## src/rtl/addsub_pkg.sv

```systemverilog
// Shared types for the add/sub arbiter: operand width, op and FSM encodings,
// result bundle and the saturation limits used when ADDSUB_ARBITER_SAT_EN is defined.
package addsub_pkg;

    localparam int WIDTH = 5;

    localparam logic [WIDTH-1:0] SAT_POS = {1'b0, {(WIDTH-1){1'b1}}};
    localparam logic [WIDTH-1:0] SAT_NEG = {1'b1, {(WIDTH-1){1'b0}}};

    typedef enum logic {
        OP_ADD = 1'b0,
        OP_SUB = 1'b1
    } op_e;

    typedef enum logic [1:0] {
        ST_IDLE = 2'd0,
        ST_EXEC = 2'd1,
        ST_RESP = 2'd2
    } state_e;

    typedef struct packed {
        logic [WIDTH-1:0] sum;
        logic             cout;
        logic             ov;
    } result_t;

endpackage

```

## src/rtl/addsub5_core.sv

```systemverilog
// Purpose: WIDTH-bit two's complement add/sub, exposing carry into and out of the MSB.
// Latency: purely combinational.
// Backpressure: none; output follows the operands.
module addsub5_core
    import addsub_pkg::*;
(
    input  logic [WIDTH-1:0] a,
    input  logic [WIDTH-1:0] b,
    input  op_e              op,
    output logic [WIDTH-1:0] sum,
    output logic             cout,
    output logic             ov,
    output logic             c4
);

    logic [WIDTH-1:0] b_eff;
    logic             cin;
    logic [WIDTH-1:0] lo;
    logic [1:0]       hi;

    // Split the adder at the MSB so the carry into the sign bit is visible for ov.
    always_comb begin
        cin   = (op == OP_SUB);
        b_eff = cin ? ~b : b;
        lo    = {1'b0, a[WIDTH-2:0]} + {1'b0, b_eff[WIDTH-2:0]} + {{(WIDTH-1){1'b0}}, cin};
        c4    = lo[WIDTH-1];
        hi    = {1'b0, a[WIDTH-1]} + {1'b0, b_eff[WIDTH-1]} + {1'b0, c4};
        sum   = {hi[0], lo[WIDTH-2:0]};
        cout  = hi[1];
        ov    = c4 ^ cout;
    end

endmodule

```

## src/rtl/addsub_arbiter.sv

```systemverilog
// Purpose: round-robin arbiter for two requesters sharing one add/sub core (ADDSUB_ARBITER_SAT_EN saturates rsp_sum on overflow).
// Latency: accept in cycle t, rsp_valid in t+2; one op in flight, best case one op per 3 cycles.
// Backpressure: req_ready only in IDLE; rsp_* held stable in RESP until rsp_ready.
module addsub_arbiter
    import addsub_pkg::*;
(
    input  logic             clk,
    input  logic             rst_n,
    input  logic [1:0]       req_valid,
    output logic [1:0]       req_ready,
    input  logic [WIDTH-1:0] req_a0,
    input  logic [WIDTH-1:0] req_b0,
    input  logic             req_op0,
    input  logic [WIDTH-1:0] req_a1,
    input  logic [WIDTH-1:0] req_b1,
    input  logic             req_op1,
    output logic             rsp_valid,
    input  logic             rsp_ready,
    output logic             rsp_id,
    output logic [WIDTH-1:0] rsp_sum,
    output logic             rsp_cout,
    output logic             rsp_ov,
    output logic             busy
);

    state_e           state;
    logic             ptr;
    logic [WIDTH-1:0] cap_a;
    logic [WIDTH-1:0] cap_b;
    op_e              cap_op;
    logic             cap_id;
    result_t          rsp_q;

    logic             gnt_vld;
    logic             gnt_id;
    logic [WIDTH-1:0] core_sum;
    logic             core_cout;
    logic             core_ov;
    logic             core_c4;
    result_t          core_res;

    always_comb begin
        gnt_vld = |req_valid;
        gnt_id  = (req_valid == 2'b11) ? ptr : req_valid[1];
    end

    // Combinational so the accept lands in the same IDLE cycle the grant is made.
    always_comb begin
        req_ready = 2'b00;
        if (rst_n && (state == ST_IDLE) && gnt_vld)
            req_ready = gnt_id ? 2'b10 : 2'b01;
    end

    addsub5_core u_core (
        .a    (cap_a),
        .b    (cap_b),
        .op   (cap_op),
        .sum  (core_sum),
        .cout (core_cout),
        .ov   (core_ov),
        .c4   (core_c4)
    );

    always_comb begin
        core_res.cout = core_cout;
        core_res.ov   = core_ov;
`ifdef ADDSUB_ARBITER_SAT_EN
        // On overflow the wrapped sign is the inverse of the true sign.
        if (core_ov)
            core_res.sum = core_sum[WIDTH-1] ? SAT_POS : SAT_NEG;
        else
            core_res.sum = core_sum;
`else
        core_res.sum  = core_sum;
`endif
        ov_matches_carries: assert (core_ov == (core_c4 ^ core_cout));
    end

    always_ff @(posedge clk) begin
        if (!rst_n) begin
            state     <= ST_IDLE;
            ptr       <= 1'b0;
            cap_a     <= '0;
            cap_b     <= '0;
            cap_op    <= OP_ADD;
            cap_id    <= 1'b0;
            rsp_q     <= '0;
            rsp_id    <= 1'b0;
            rsp_valid <= 1'b0;
            busy      <= 1'b0;
        end else begin
            case (state)
                ST_IDLE: begin
                    if (gnt_vld) begin
                        cap_a  <= gnt_id ? req_a1 : req_a0;
                        cap_b  <= gnt_id ? req_b1 : req_b0;
                        cap_op <= gnt_id ? op_e'(req_op1) : op_e'(req_op0);
                        cap_id <= gnt_id;
                        ptr    <= ~gnt_id;
                        busy   <= 1'b1;
                        state  <= ST_EXEC;
                    end
                end
                ST_EXEC: begin
                    rsp_q     <= core_res;
                    rsp_id    <= cap_id;
                    rsp_valid <= 1'b1;
                    state     <= ST_RESP;
                end
                ST_RESP: begin
                    if (rsp_ready) begin
                        rsp_valid <= 1'b0;
                        busy      <= 1'b0;
                        state     <= ST_IDLE;
                    end
                end
                default: begin
                    rsp_valid <= 1'b0;
                    busy      <= 1'b0;
                    state     <= ST_IDLE;
                end
            endcase
        end
    end

    assign rsp_sum  = rsp_q.sum;
    assign rsp_cout = rsp_q.cout;
    assign rsp_ov   = rsp_q.ov;

endmodule
```

## config.mk

```make
export PLATFORM = ihp-sg13g2
export DESIGN_NAME = addsub_arbiter
export DESIGN_NICKNAME = d
export VERILOG_FILES = /design/src/rtl/addsub_pkg.sv /design/src/rtl/addsub5_core.sv /design/src/rtl/addsub_arbiter.sv
export SDC_FILE = /design/constraint.sdc
export NUM_CORES = 1
export LEC_CHECK = 0
export ABC_AREA = 1
export ABC_CLOCK_PERIOD_IN_PS = 1150
export BUFFER_PORTS_ARGS = -buffer_cell sg13g2_buf_2
export CORE_MARGIN = 30
export CORE_UTILIZATION = 49
export CTS_BUF_LIST = sg13g2_buf_2 sg13g2_buf_4 sg13g2_buf_8
export DETAILED_ROUTE_END_ITERATION = 10
export PLACE_DENSITY = 0.78
export SKIP_CTS_REPAIR_TIMING = 1
export SLEW_MARGIN = 40
export SYNTH_ARGS = -nofsm -noshare
export SYNTH_HDL_FRONTEND = slang
export SYNTH_SLANG_ARGS = --single-unit
export TNS_END_PERCENT = 30
```

## constraint.sdc

```tcl
create_clock -name clk -period 1.15 [get_ports clk]
set_clock_uncertainty 0.05 [all_clocks]
set_input_delay 0.23 -clock clk [delete_from_list [all_inputs] [get_ports clk]]
set_output_delay 0.23 -clock clk [all_outputs]
set_load 0.05 [all_outputs]
```

## ihp-sg13g2_excerpts/config.mk

```make
# Some lines of ihp-sg13g2/config.mk
# The design's config.mk overrides what is set with ?=.
export DONT_USE_CELLS += \
sg13g2_lgcp_1 \
sg13g2_sighold \
sg13g2_slgcp_1 \
sg13g2_dfrbp_2
export IO_PLACER_V ?= Metal2
export IO_PLACER_H ?= Metal3
export CORE_MARGIN ?= 17.5
export PLACE_DENSITY ?= 0.65
export MIN_ROUTING_LAYER    ?= Metal2
export MAX_ROUTING_LAYER    ?= Metal5
```

## ihp-sg13g2_excerpts/tech.lef

```lef
# Some lines of ihp-sg13g2/lef/sg13g2_tech.lef
LAYER Metal2
  TYPE ROUTING ;
  DIRECTION VERTICAL ;
  PITCH 0.48 ;
  WIDTH 0.20 ;
END Metal2
LAYER Metal3
  TYPE ROUTING ;
  DIRECTION HORIZONTAL ;
  PITCH 0.42 ;
  WIDTH 0.20 ;
END Metal3
LAYER Metal4
  TYPE ROUTING ;
  DIRECTION VERTICAL ;
  PITCH 0.48 ;
  WIDTH 0.20 ;
END Metal4
LAYER Metal5
  TYPE ROUTING ;
  DIRECTION HORIZONTAL ;
  PITCH 0.42 ;
  WIDTH 0.20 ;
END Metal5
# Some lines of ihp-sg13g2/lef/sg13g2_stdcell.lef
SITE CoreSite
  CLASS CORE ;
  SIZE 0.48 BY 3.78 ;
END CoreSite
```

## ihp-sg13g2_excerpts/setRC.tcl

```tcl
# Some lines of ihp-sg13g2/setRC.tcl
# kohm/um and pF/um, for estimates until the routed wires are extracted.
set_layer_rc -layer Metal2 -resistance 2.53519E-03 -capacitance 1.69121E-04
set_layer_rc -layer Metal3 -resistance 1.54329E-03 -capacitance 1.82832E-04
set_layer_rc -layer Metal4 -resistance 6.31424E-04 -capacitance 1.66454E-04
set_layer_rc -layer Metal5 -resistance 6.84051E-04 -capacitance 8.57431E-05
set_wire_rc -signal -resistance 2.07259E-03 -capacitance 1.73072E-04
set_wire_rc -clock -resistance 2.48603E-03 -capacitance 1.44812E-04
```

## ihp-sg13g2_excerpts/cells.lib

```liberty
/* Excerpt of the cell library that the flow read, with its values unchanged. It holds, for a
   selection of cell families, the type with the most instances after synthesis (run 1). Some cells
   of the worst setup path after layout (run 1) are included. Some of that path's arcs have their
   delay table, with only the index points near the path's slews and loads. Everything else is left
   out. */
/* ihp-sg13g2/lib/sg13g2_stdcell_typ_1p20V_25C.lib */
library (sg13g2_stdcell_typ_1p20V_25C) {
  delay_model : table_lookup;
  capacitive_load_unit (1,pf);
  leakage_power_unit : "1pW";
  time_unit : "1ns";
  voltage_unit : "1V";
  input_threshold_pct_fall : 50;
  input_threshold_pct_rise : 50;
  nom_temperature : 25;
  nom_voltage : 1.2;
  output_threshold_pct_fall : 50;
  output_threshold_pct_rise : 50;
  slew_lower_threshold_pct_fall : 20;
  slew_lower_threshold_pct_rise : 20;
  slew_upper_threshold_pct_fall : 80;
  slew_upper_threshold_pct_rise : 80;
  operating_conditions (sg13g2_stdcell_typ_1p20V_25C) {
    process : 1;
    temperature : 25;
    voltage : 1.2;
  }
  lu_table_template (TIMING_DELAY_7x7ds1) {
    variable_1 : input_net_transition;
    variable_2 : total_output_net_capacitance;
  }
  cell (sg13g2_buf_8) {
    area : 23.5872;
    pin (X) {
      direction : "output";
      function : "A";
      timing () {
        related_pin : "A";
        timing_sense : positive_unate;
        timing_type : combinational;
        cell_rise (TIMING_DELAY_7x7ds1) {
          index_1 ("0.0186, 0.0966, 0.174");
          index_2 ("0.001, 0.1872");
          values ( \
            "0.0558704, 0.128711", \
            "0.0936785, 0.167695", \
            "0.118276, 0.194256" \
          );
        }
      }
    }
    pin (A) {
      direction : "input";
      capacitance : 0.00856578;
    }
  }
  cell (sg13g2_dfrbpq_1) {
    area : 48.9888;
    cell_leakage_power : 510.516;
    pin (Q) {
      direction : "output";
      function : "IQ";
    }
    pin (CLK) {
      direction : "input";
      capacitance : 0.00276968;
    }
    pin (D) {
      direction : "input";
      capacitance : 0.00141962;
    }
    pin (RESET_B) {
      direction : "input";
      capacitance : 0.00508666;
    }
    ff (IQ,IQN) {
      clear : "RESET_B'";
      clocked_on : "CLK";
      next_state : "D";
    }
  }
  cell (sg13g2_dfrbpq_2) {
    area : 50.8032;
    pin (Q) {
      direction : "output";
      function : "IQ";
      timing () {
        related_pin : "CLK";
        timing_sense : non_unate;
        timing_type : rising_edge;
        cell_fall (TIMING_DELAY_7x7ds1) {
          index_1 ("0.0186, 0.0966");
          index_2 ("0.001, 0.0468");
          values ( \
            "0.166796, 0.229169", \
            "0.204373, 0.266674" \
          );
        }
      }
    }
    pin (CLK) {
      direction : "input";
      capacitance : 0.00277906;
    }
    pin (D) {
      direction : "input";
      capacitance : 0.00142328;
    }
    pin (RESET_B) {
      direction : "input";
      capacitance : 0.00513072;
    }
    ff (IQ,IQN) {
      clear : "RESET_B'";
      clocked_on : "CLK";
      next_state : "D";
    }
  }
  cell (sg13g2_inv_1) {
    area : 5.4432;
    cell_leakage_power : 63.0032;
    pin (Y) {
      direction : "output";
      function : "!(A)";
    }
    pin (A) {
      direction : "input";
      capacitance : 0.00286745;
    }
  }
  cell (sg13g2_inv_2) {
    area : 7.2576;
    pin (Y) {
      direction : "output";
      function : "!(A)";
      timing () {
        related_pin : "A";
        timing_sense : negative_unate;
        timing_type : combinational;
        cell_fall (TIMING_DELAY_7x7ds1) {
          index_1 ("0.0186, 0.0966");
          index_2 ("0.001, 0.0468, 0.078");
          values ( \
            "0.0173028, 0.0716669, 0.106156", \
            "0.0342181, 0.117249, 0.15504" \
          );
        }
      }
    }
    pin (A) {
      direction : "input";
      capacitance : 0.00567488;
    }
  }
  cell (sg13g2_nand2_1) {
    area : 7.2576;
    cell_leakage_power : 81.2456;
    pin (Y) {
      direction : "output";
      function : "!(A*B)";
    }
    pin (A) {
      direction : "input";
      capacitance : 0.00288593;
    }
    pin (B) {
      direction : "input";
      capacitance : 0.00297812;
    }
  }
  cell (sg13g2_nand2_2) {
    area : 10.8864;
    pin (Y) {
      direction : "output";
      function : "!(A*B)";
      timing () {
        related_pin : "B";
        timing_sense : negative_unate;
        timing_type : combinational;
        cell_fall (TIMING_DELAY_7x7ds1) {
          index_1 ("0.0186, 0.0966, 0.174");
          index_2 ("0.001, 0.0468, 0.078");
          values ( \
            "0.0335398, 0.133185, 0.199677", \
            "0.0573555, 0.170153, 0.237361", \
            "0.0707263, 0.201703, 0.271956" \
          );
        }
      }
    }
    pin (A) {
      direction : "input";
      capacitance : 0.00559162;
    }
    pin (B) {
      direction : "input";
      capacitance : 0.00571313;
    }
  }
  cell (sg13g2_nor2_1) {
    area : 7.2576;
    cell_leakage_power : 82.9235;
    pin (Y) {
      direction : "output";
      function : "!(A+B)";
    }
    pin (A) {
      direction : "input";
      capacitance : 0.00304068;
    }
    pin (B) {
      direction : "input";
      capacitance : 0.00291906;
    }
  }
  cell (sg13g2_nor2_2) {
    area : 10.8864;
    pin (Y) {
      direction : "output";
      function : "!(A+B)";
      timing () {
        related_pin : "B";
        timing_sense : negative_unate;
        timing_type : combinational;
        cell_rise (TIMING_DELAY_7x7ds1) {
          index_1 ("0.0186, 0.0966");
          index_2 ("0.001, 0.0234");
          values ( \
            "0.0310609, 0.0993172", \
            "0.0515849, 0.133242" \
          );
        }
      }
    }
    pin (A) {
      direction : "input";
      capacitance : 0.00580332;
    }
    pin (B) {
      direction : "input";
      capacitance : 0.00560432;
    }
  }
  cell (sg13g2_o21ai_1) {
    area : 9.072;
    cell_leakage_power : 126.64;
    pin (Y) {
      direction : "output";
      function : "!((A1+A2)*B1)";
    }
    pin (A1) {
      direction : "input";
      capacitance : 0.00337155;
    }
    pin (A2) {
      direction : "input";
      capacitance : 0.0033406;
    }
    pin (B1) {
      direction : "input";
      capacitance : 0.00320963;
    }
  }
}
```

**Use of the excerpt's cells after synthesis (run 1)**

Cells by type:

| cell type | number | total area (sq um) |
|---|---|---|
| dfrbpq_1 | 25 | 1224.7 |
| inv_1 | 25 | 136.1 |
| o21ai_1 | 17 | 154.2 |
| nor2_1 | 16 | 116.1 |
| nand2_1 | 15 | 108.9 |
| nor2_2 | 5 | 54.4 |
| nand2_2 | 3 | 32.7 |
| buf_8 | 1 | 23.6 |
| inv_2 | 1 | 7.3 |
| types not in the excerpt (14) | 50 | 554.9 |
| total | 158 | 2412.9 |

**Worst setup path after layout (run 1), arc by arc**

Loads are pin plus wire capacitance. Wire resistance can move a delay away from a plain table lookup.

- Kind: register -> output
- Clock arrival at the launching flip-flop: 0.1900 ns

Arc by arc:

| cell type | timing arc | edge in and out | wire delay to the input (ns) | input slew (ns) | load (pF) | cell delay (ns) | arrival at the output (ns) |
|---|---|---|---|---|---|---|---|
| dfrbpq_2 | CLK->Q | rise->fall | 0.0000 | 0.0453 | 0.0142 | 0.1977 | 0.3877 |
| nor2_2 | A->Y | fall->rise | 0.0001 | 0.0349 | 0.0180 | 0.0960 | 0.4837 |
| inv_2 | A->Y | rise->fall | 0.0002 | 0.0919 | 0.0060 | 0.0421 | 0.5260 |
| nor2_2 | B->Y | fall->rise | 0.0000 | 0.0274 | 0.0094 | 0.0596 | 0.5857 |
| inv_2 | A->Y | rise->fall | 0.0001 | 0.0566 | 0.0089 | 0.0373 | 0.6231 |
| nor2_2 | B->Y | fall->rise | 0.0000 | 0.0254 | 0.0100 | 0.0608 | 0.6840 |
| nand2_2 | B->Y | rise->fall | 0.0001 | 0.0602 | 0.0138 | 0.0759 | 0.7600 |
| inv_2 | A->Y | fall->rise | 0.0001 | 0.0551 | 0.0144 | 0.0482 | 0.8083 |
| buf_8 | A->X | rise->rise | 0.0002 | 0.0414 | 0.0537 | 0.0871 | 0.8956 |

- Arrival time: 0.8967 ns
- Data required time: 0.8700 ns
- Path slack: -0.0267 ns

==> results.py, run 1 <==
metrics = {
    "run_status": {
        "status": "finished, violations left",
        "violations": "setup timing",
    },
    "power": {
        "vdd_drop_max_mv": 7.04,
        "swShare_pct": 23.7,
        "p_leak_nw": 112,
        "power_frac_seq_pct": 61.6,
        "p_sw_w": 0.000508,
        "pwr-share-clk_pct": 16.7,
        "power_density_nw_per_um2": 671,
        "combPwrFrac_pct": 21.7,
        "p_int_w": 0.00164,
    },
    "worst_setup_path": {
        "crit_required_ps": 870,
        "crit_slowest_cell": "dfrbpq_2",
        "crit_path_max_fanout": 4,
        "critPathTopFamily": "simple AND/OR/NAND/NOR gates",
        "worst-path-buf-inv": 4,
        "worstPathArrival_ps": 900,
        "crit_chain": "nor2_2, inv_2, nor2_2, inv_2, nor2_2, nand2_2, inv_2, buf_8",
        "r2r_cells": 10,
        "worstSetupEndpointType": "output pin",
        "cpPeakStageDelay_ps": 200,
        "worst_setup_path_start_kind": "flip-flop",
        "r2r_end": "rsp_ov$_SDFFE_PN0P_",
        "regToRegSetupSlack_ps": -10,
        "rr_startpoint": "cap_op$_SDFFE_PN0P_",
        "crit_type": "reg -> out",
    },
    "synthesis": {
        "yosys-top-cells-area": "dfrbpq_1 (51%), o21ai_1 (6.4%), inv_1 (5.6%)",
        "synth_seq_cells": 25,
        "syn_avg_cell_area_um2": 15.3,
        "synth_area_um2": 2410,
        "synth_cells": 158,
        "yosysTopAreaCell": "dfrbpq_1",
        "yosys_warnings": 1,
        "synthDominantCellAreaShare_pct": 50.8,
        "yosys.cell_types.count": 23,
        "synth.yosys.seq_area_share_pct": 50.8,
    },
    "global_route": {
        "grt_max_degree": 9,
        "grtUsageTotal_pct": 4.14,
        "grt_pass1_vias": 1271,
        "grt_pass1_wl_um": 7830,
        "antenna_found_initial": 0,
        "grt_overflow_total": 0,
    },
    "drt": {
        "drt-initial-drc-count": 69,
        "remaining_drc_errors": 0,
        "wl_metal3_um": 2340,
        "num_vias": 1235,
        "dr.pass1.iters": 4,
        "via_per_inst": 5.00,
        "drt-metal2-wl_um": 2690,
        "wl_um": 5140,
        "avgRoutedWirePerCell_um": 20.8,
        "detail-route-antenna-nets": 0,
        "wl_metal4_um": 106,
    },
    "timing": {
        "slew_viol_final": 0,
        "drv_fanout": 0,
        "finalCritPeriodShare_pct": 102,
        "setup_violations": 3,
        "worst_slew_pin_slew_ps": 216,
        "fmax_mhz": 850,
        "hold_viol": 0,
        "fin_ws_ps": -26.7,
        "rsz0062_at_grt": "true",
        "max_slew_margin_pct": 91.4,
        "layout_min_cycle_time_ps": 1180,
    },
    "die": {
        "row_count": 18,
        "die_w_um": 130,
        "core_area_um2": 4740,
        "num_tap_cells": 0,
        "start_util_pct": 51.0,
        "num_io_pins": 39,
        "die_area_um2": 16900,
        "fp.dieH_um": 130,
    },
    "cts": {
        "cts_root_buf": "buf_4",
        "path_clk_slew_ps": 50,
        "cts_tree": "done",
        "cts_buffers": 5,
        "clk_latency_ps": 190,
        "max-clock-path-buffers": 2,
        "clock_sinks": 25,
        "cts_max_level": 2,
    },
    "cells_and_area": {
        "final_nets": 273,
        "drive_gt1_share_pct": 26.3,
        "antenna_cells": 0,
        "fillers": 248,
        "multiInputGateArea_um2": 1010,
        "seqCellArea_um2": 1230,
        "finalInstanceArea_um2": 3200,
        "synthToLayoutAreaGrowth_pct": 32.4,
    },
    "place": {
        "place_ws_ps": -13.4,
        "dpl.hpwl_um": 4200,
        "place.gp.congestion": 0.519,
        "io_buffers": 38,
        "dpl_cell_area_um2": 3040,
    },
    "min_path": {
        "hold_depth": 3,
        "holdPathEnd": "cap_a[2]$_SDFFE_PN0P_",
        "hp-class": "in -> reg",
        "hp-start": "req_a1[2]",
    },
    "flow_run": {
        "maxCapViolations": 0,
    },
}
[logic make-up (layout without fill, tap and decap cells)]
logic type / count (synthesis) / in the layout / share of synthesized area (%)
xor gates and xnor gates: 9 / 9 / 5.41
other: 1 / 25 / 0.301
DFF: 25 / 25 / 50.8
AOI/OAI and AO/OA: 46 / 46 / 19.5
buffers and inverters: 30 / 95 / 7.90
and+or+nand+nor: 47 / 47 / 16.1
[per-layer routing]
metal	vias up	track usage [%]	part of all wire [%]
Metal4	0	0	2.1
Metal3	25	7.18	45
Metal5	-	0	0
Metal1	689	-	-
Metal2	521	9.66	52
[cell usage in the layout, fill, tap and decap left out]
cell | synthesis | routed
nor2_1 | 16 | 15
nand2_1 | 15 | 13
a21o_1 | 1 | 1
a21oi_1 | 14 | 13
nor2b_1 | 1 | 1
nor3_1 | 1 | 1
xnor2_1 | 7 | 7
buf_8 | 1 | 2
o21ai_1 | 17 | 17
nor2b_2 | 1 | 1
buf_1 | 2 | 22
dfrbpq_2 | 0 | 2
a221oi_1 | 4 | 4
buf_2 | 1 | 37
xor2_1 | 2 | 2
dfrbpq_1 | 25 | 23
nor2_2 | 5 | 6
nand3_1 | 5 | 5
a21oi_2 | 3 | 4
nand2_2 | 3 | 5
tiehi | 1 | 25
inv_1 | 25 | 26
buf_4 | 0 | 5
a22oi_1 | 7 | 7
inv_2 | 1 | 3
[synthesized netlist by cell type (all sizes together)]
master / count
a21o: 1
a21oi: 17
a221oi: 4
a22oi: 7
buf: 4
dfrbpq: 25
inv: 26
nand2: 18
nand3: 5
nor2: 21
nor2b: 2
nor3: 1
o21ai: 17
tiehi: 1
xnor2: 7
xor2: 2
[registers in the layout, summed over array words and instances, names as in the netlist, 2 cells and up]
| signal | count |
|---|---|
| state | 2 |
| cap_a | 5 |
| rsp_sum | 5 |
| cap_b | 5 |
[power groups by stage]
stage / Sequential [W] / Combinational (W) / Clock, W
floorplan: 0.00138 / 0.000255 / 0
global placement: 0.00133 / 0.000439 / 0
detailed placement: 0.00134 / 0.000446 / 0
CTS: 0.00132 / 0.000448 / 0.000371
global route: 0.00133 / 0.000518 / 0.000403
finish: 0.00132 / 0.000464 / 0.000359
[final cells by class]
cell class | count | share of cell area (%)
Tie cell | 25 | 5.68
Inverter | 26 | 4.60
Clock buffer | 5 | 2.27
Timing Repair Buffer | 61 | 17.0
Multi-Input combinational cell | 102 | 31.5
Sequential cell | 25 | 38.4
Clock inverter | 3 | 0.511
[worst max-delay path by stage]
stage / slack (ps) / from / cells past startpoint / to
3_5_place_dp: -10 / cap_op$_SDFFE_PN0P_ / 11 / rsp_ov$_SDFFE_PN0P_
4_1_cts: -130 / state[1]$_SDFFE_PN0P_ / 8 / req_ready[0]
3_3_place_gp: -2 / cap_op$_SDFFE_PN0P_ / 9 / rsp_sum[4]$_SDFFE_PN0P_
2_1_floorplan: 30 / cap_op$_SDFFE_PN0P_ / 10 / rsp_ov$_SDFFE_PN0P_
5_1_grt: -130 / cap_op$_SDFFE_PN0P_ / 9 / rsp_ov$_SDFFE_PN0P_
6_report: -30 / state[0]$_SDFFE_PN0P_ / 8 / req_ready[0]
[worst min-delay path, stage by stage]
cell and delay, ps:
buf_2 60, inv_1 30, o21ai_1 50
[through the flow]
stage                     instances  hold slack, ps  util (%)  setup TNS (ps)  power, W
after global placement          236             244      64.1           -2.50   0.00177
after CTS                       244             149      66.0            -233   0.00214
final                           247             158      67.5           -40.3   0.00214
after detailed placement        236             252      64.1           -26.1   0.00178
after global routing            247             145      67.5            -516   0.00225
after floorplan                 182             221         -               0   0.00164
Note: power is estimated with default switching activity, not from simulation.
==> inputs of run 2 (changes only) <==
--- a/config.mk
+++ b/config.mk
@@ -8,8 +8,11 @@
 export ABC_AREA = 1
 export ABC_CLOCK_PERIOD_IN_PS = 1150
 export BUFFER_PORTS_ARGS = -buffer_cell sg13g2_buf_2
+export CELL_PAD_IN_SITES_DETAIL_PLACEMENT = 1
+export CELL_PAD_IN_SITES_GLOBAL_PLACEMENT = 2
+export CORE_ASPECT_RATIO = 0.6
 export CORE_MARGIN = 30
-export CORE_UTILIZATION = 49
+export CORE_UTILIZATION = 31
 export CTS_BUF_LIST = sg13g2_buf_2 sg13g2_buf_4 sg13g2_buf_8
 export DETAILED_ROUTE_END_ITERATION = 10
 export PLACE_DENSITY = 0.78
==> run 2 against run 1 <==
The flow still finishes with violations (setup timing). Sequential share of layout area fell by 0.62 points. Final cell count rose by 2.4%. Largest power group unchanged. Hold slack got worse by 1.1 ps. Clock power rose by 1%.
==> results.py, run 2 (same netlist as run 1, synthesis figures left out) <==
metrics = {
    "cts": {
        "cts_max_level": 2,
        "cts_root_buf": "buf_4",
        "cts_buffers": 5,
        "max-clock-path-buffers": 2,
        "clk_latency_ps": 200,
        "path_clk_slew_ps": 50,
        "cts_tree": "done",
        "clock_sinks": 25,
    },
    "drt": {
        "wl_um": 5770,
        "num_vias": 1216,
        "via_per_inst": 4.81,
        "remaining_drc_errors": 0,
        "avgRoutedWirePerCell_um": 22.8,
        "dr.pass1.iters": 3,
        "drt-initial-drc-count": 32,
        "detail-route-antenna-nets": 0,
    },
    "place": {
        "dpl_cell_area_um2": 3080,
        "io_buffers": 38,
        "dp.cells": 241,
        "dpl.hpwl_um": 4920,
        "place.gp.congestion": 0.504,
    },
    "timing": {
        "rsz0062_at_grt": "true",
        "layout_min_cycle_time_ps": 1210,
        "fmax_mhz": 824,
        "worst_slew_pin_slew_ps": 196,
        "drv_fanout": 0,
        "fin_ws_ps": -63.1,
        "setup_violations": 4,
        "hold_viol": 0,
        "finalCritPeriodShare_pct": 105,
        "slew_viol_final": 0,
        "final.setup.tns_ps": -181,
        "max_slew_margin_pct": 92.2,
    },
    "run_status": {
        "violations": "setup timing",
        "status": "finished, violations left",
    },
    "global_route": {
        "grt_overflow_total": 0,
        "metal2_usage_pct": 8.70,
        "grt_use_metal4_pct": 0,
        "grt_max_degree": 9,
        "grt_pass1_vias": 1444,
        "busiest_layer": "Metal2",
        "grt_pass1_wl_um": 9040,
        "use_metal3_pct": 6.14,
        "antenna_found_initial": 0,
        "grtUsageTotal_pct": 3.63,
    },
    "power": {
        "power_density_nw_per_um2": 670,
        "swShare_pct": 24.1,
        "p_leak_nw": 270,
        "pwr-share-clk_pct": 16.7,
        "p_sw_w": 0.000524,
        "power_frac_seq_pct": 60.7,
        "p_int_w": 0.00165,
        "combPwrFrac_pct": 22.6,
        "vdd_drop_max_mv": 8.33,
    },
    "die": {
        "row_count": 18,
        "num_tap_cells": 0,
        "fp.dieH_um": 128,
        "num_io_pins": 39,
        "start_util_pct": 31.3,
        "die_area_um2": 22300,
        "die_w_um": 174,
        "core_area_um2": 7710,
    },
    "worst_setup_path": {
        "r2r_cells": 11,
        "crit_path_max_fanout": 6,
        "rr_startpoint": "cap_op$_SDFFE_PN0P_",
        "worst_setup_path_start_kind": "flip-flop",
        "r2r_end": "rsp_sum[4]$_SDFFE_PN0P_",
        "worstSetupEndpointType": "flip-flop",
        "worstPathArrival_ps": 1240,
        "crit_required_ps": 1180,
        "regToRegSetupSlack_ps": -60,
        "crit_type": "reg -> reg",
        "setup.worst_path.start": "cap_op$_SDFFE_PN0P_",
        "endpoint": "rsp_sum[4]$_SDFFE_PN0P_",
    },
    "cells_and_area": {
        "antenna_cells": 0,
        "final_common_cell": "buf_2",
        "finalInstanceArea_um2": 3240,
        "synthToLayoutAreaGrowth_pct": 34.4,
        "final_cells": 253,
        "drive_gt1_share_pct": 26.9,
        "final_nets": 279,
        "mostFrequentLayoutCells": "buf_2 (39), inv_1 (27), tiehi (25), buf_1 (25), dfrbpq_1 (24)",
    },
    "min_path": {
        "hp-start": "req_b1[1]",
        "hold_depth": 3,
        "hp-class": "in -> reg",
    },
    "flow_run": {
        "maxCapViolations": 0,
    },
}
-- run 2: stage by stage --
step                hold WS (ps)  setup WS [ps]  util [%]  power (W)
finish                       157          -63.1      42.1    0.00217
global route                 138           -183      42.1    0.00229
CTS                          148           -128      41.1    0.00218
detailed placement           243          -86.4      40.0    0.00181
global placement             239          -35.2      40.0    0.00180
floorplan                    221           29.9         -    0.00164
-- run 2: power groups by stage --
stage | registers (W) | logic (W) | clock network (W)
after floorplan | 0.00138 | 0.000255 | 0
after global placement | 0.00133 | 0.000466 | 0
after detailed placement | 0.00134 | 0.000472 | 0
after CTS | 0.00132 | 0.000475 | 0.000386
after global routing | 0.00133 | 0.000549 | 0.000419
final | 0.00132 | 0.000490 | 0.000363
-- run 2: worst min-delay path by stage --
stage | to | slack, ps
after floorplan | rsp_id$_SDFFE_PN0P_ | 220
after CTS | cap_a[2]$_SDFFE_PN0P_ | 150
after global routing | cap_b[1]$_SDFFE_PN0P_ | 140
final | cap_b[1]$_SDFFE_PN0P_ | 160
after global placement | rsp_id$_SDFFE_PN0P_ | 240
after detailed placement | rsp_id$_SDFFE_PN0P_ | 240
-- run 2: final cells by class --
| type | count | area [um^2] |
|---|---|---|
| sequential | 25 | 1230 |
| fill | 570 | 4470 |
| tie | 25 | 181 |
| timing repair buffer | 67 | 588 |
| multi-input combinational | 102 | 1010 |
| clock inverter | 3 | 16.3 |
| clock buffer | 5 | 72.6 |
| inverter | 26 | 145 |
-- run 2: per-layer routing --
metal,up-vias,wire length (um)
Metal2,513,3150
Metal3,0,2620
Metal1,703,-
Metal4,0,0
Metal5,-,0
-- run 2: worst max-delay path: stages (launching register included) --
cell,delay [ps]
dfrbpq_2,230
xnor2_1,150
nand2_2,90
a21oi_2,90
nor2_1,60
nor2_2,70
nor2_2,40
nor2b_2,60
nand2_1,50
nand3_1,60
nand2_1,80
a21oi_2,60
==> inputs of run 3 (changes only) <==
--- a/config.mk
+++ b/config.mk
@@ -8,14 +8,12 @@
 export ABC_AREA = 1
 export ABC_CLOCK_PERIOD_IN_PS = 1150
 export BUFFER_PORTS_ARGS = -buffer_cell sg13g2_buf_2
-export CELL_PAD_IN_SITES_DETAIL_PLACEMENT = 1
-export CELL_PAD_IN_SITES_GLOBAL_PLACEMENT = 2
-export CORE_ASPECT_RATIO = 0.6
-export CORE_MARGIN = 30
-export CORE_UTILIZATION = 31
+export CELL_PAD_IN_SITES_DETAIL_PLACEMENT = 0
+export CELL_PAD_IN_SITES_GLOBAL_PLACEMENT = 1
+export CORE_UTILIZATION = 38
 export CTS_BUF_LIST = sg13g2_buf_2 sg13g2_buf_4 sg13g2_buf_8
 export DETAILED_ROUTE_END_ITERATION = 10
-export PLACE_DENSITY = 0.78
+export PLACE_DENSITY = 0.86
 export SKIP_CTS_REPAIR_TIMING = 1
 export SLEW_MARGIN = 40
 export SYNTH_ARGS = -nofsm -noshare
==> run 3 against run 2 <==
The run still ends with setup timing unresolved. Fmax rose by 3.7%. Sequential cell count is the same. Total power down 2.0%. Worst setup slack gained 43 ps. Hold slack improved by 1.0 ps. Final cell count is 2.8% lower. Final area decreased by 2.0%. First-iteration DRC count grew 110%. Sequential share of layout area increased by 0.81 points.
==> results.py, run 3 (same netlist as run 1, synthesis figures left out) <==
metrics = {
    "die": {
        "row_count": 20,
        "die_w_um": 115,
        "num_tap_cells": 0,
        "core_area_um2": 5990,
        "num_io_pins": 39,
        "die_area_um2": 13200,
        "start_util_pct": 40.3,
        "fp.dieH_um": 115,
    },
    "worst_setup_path": {
        "worst_setup_path_start_kind": "flip-flop",
        "setup.worst_path.start": "state[1]$_SDFFE_PN0P_",
        "worst-path-buf-inv": 4,
        "worstPathArrival_ps": 890,
        "critPathTopFamily": "simple AND/OR/NAND/NOR gates",
        "crit_type": "reg -> out",
        "crit_path_max_fanout": 3,
        "cpPeakStageDelay_ps": 190,
        "rr_startpoint": "cap_op$_SDFFE_PN0P_",
        "crit_required_ps": 870,
        "cpMostUsedCell": "nor2_2",
        "cp.depth": 8,
        "r2r_cells": 11,
        "worstSetupEndpointType": "output pin",
        "crit_slowest_cell": "dfrbpq_1",
        "crit_chain": "nor2_2, inv_1, nor2_2, inv_2, nor2_2, nand2_2, inv_2, buf_4",
    },
    "cells_and_area": {
        "drive_gt1_share_pct": 26.4,
        "synthToLayoutAreaGrowth_pct": 31.7,
        "final_nets": 272,
        "final_util_pct": 53.1,
        "fillers": 373,
        "final_common_cell": "buf_2",
        "antenna_cells": 0,
        "mostFrequentLayoutCells": "buf_2 (38), inv_1 (27), tiehi (25)",
    },
    "cts": {
        "cts_max_level": 2,
        "clk_latency_ps": 190,
        "cts_root_buf": "buf_4",
        "cts_buffers": 5,
        "path_clk_slew_ps": 50,
        "max-clock-path-buffers": 2,
        "cts_tree": "done",
        "clock_sinks": 25,
    },
    "drt": {
        "avgRoutedWirePerCell_um": 18.2,
        "remaining_drc_errors": 0,
        "wl_um": 4480,
        "detail-route-antenna-nets": 0,
        "dr.pass1.iters": 4,
        "num_vias": 1174,
        "via_per_inst": 4.77,
        "drt-initial-drc-count": 68,
    },
    "timing": {
        "finalCritPeriodShare_pct": 102,
        "rsz0062_at_grt": "true",
        "setup_violations": 3,
        "layout_min_cycle_time_ps": 1170,
        "timing.hold.ws_ps": 158,
        "worst_slew_pin_slew_ps": 180,
        "drv_fanout": 0,
        "hold_viol": 0,
        "fin_ws_ps": -20.0,
        "max_slew_margin_pct": 92.8,
        "fmax_mhz": 855,
        "slew_viol_final": 0,
    },
    "run_status": {
        "status": "finished, violations left",
        "violations": "setup timing",
    },
    "global_route": {
        "antenna_found_initial": 0,
        "grt_pass1_wl_um": 7520,
        "grtUsageTotal_pct": 5.25,
        "grt_pass1_vias": 1298,
        "grt_overflow_total": 0,
        "grt_max_degree": 9,
    },
    "flow_run": {
        "maxCapViolations": 0,
    },
    "power": {
        "vdd_drop_max_mv": 8.10,
        "power_density_nw_per_um2": 669,
        "power_w": 0.00213,
        "p_leak_nw": 186,
    },
    "place": {
        "place.gp.congestion": 0.538,
        "io_buffers": 38,
        "dpl.hpwl_um": 3760,
    },
    "min_path": {
        "hp-class": "in -> reg",
        "hold_depth": 3,
        "hp-start": "req_b1[3]",
    },
}
## run 3: final cells by class
cell class                 count  area, um^2  share of cell area, %
sequential                    25        1230                   38.6
clock inverter                 3        16.3                  0.514
inverter                      26         145                   4.57
tie                           25         181                   5.71
timing repair buffer          60         528                   16.6
clock buffer                   5        72.6                   2.28
multi-input combinational    102        1010                   31.7
## run 3: report_power, final
part	total (W)	internal (W)	switching, W
Combinational	0.000452	0.000176	0.000276
Sequential	0.00132	0.00129	0.0000338
Clock	0.000355	0.000169	0.000187
## run 3: per-stage QoR
stage / worst slack (ps) / instance area (um^2) / TNS, ps / instances
final: -20.0 / 3180 / -46.1 / 246
after global routing: -156 / 3180 / -646 / 246
after CTS: -87.7 / 3120 / -286 / 243
after detailed placement: -55.0 / 3030 / -118 / 235
after global placement: -8.07 / 3030 / -8.45 / 235
after floorplan: 29.9 / 2590 / 0 / 182
## run 3: final timing paths
kind	endpoint	slack, ps
setup / recovery	req_ready[0]	-20
hold / removal	cap_b[3]$_SDFFE_PN0P_	160
setup reg to reg	rsp_ov$_SDFFE_PN0P_	-20
hold reg to reg	rsp_id$_SDFFE_PN0P_	250
## run 3: worst reg2reg max path: cells and delay by family, from the launching register on
kind             cells  stage delay (ps)
flip-flops           1              230
AO/OA/AOI/OAI        2              150
AND/OR/NAND/NOR      8              520
XOR/XNOR             1              110
## run 3: metal layers
layer	GRT usage [%]	vias to the layer above	routed length, um	share of wire (%)
Metal5	0	-	0	0
Metal4	0	0	26	0.58
Metal3	8.72	6	2110	47
Metal2	12.7	472	2340	52
Metal1	-	696	-	-
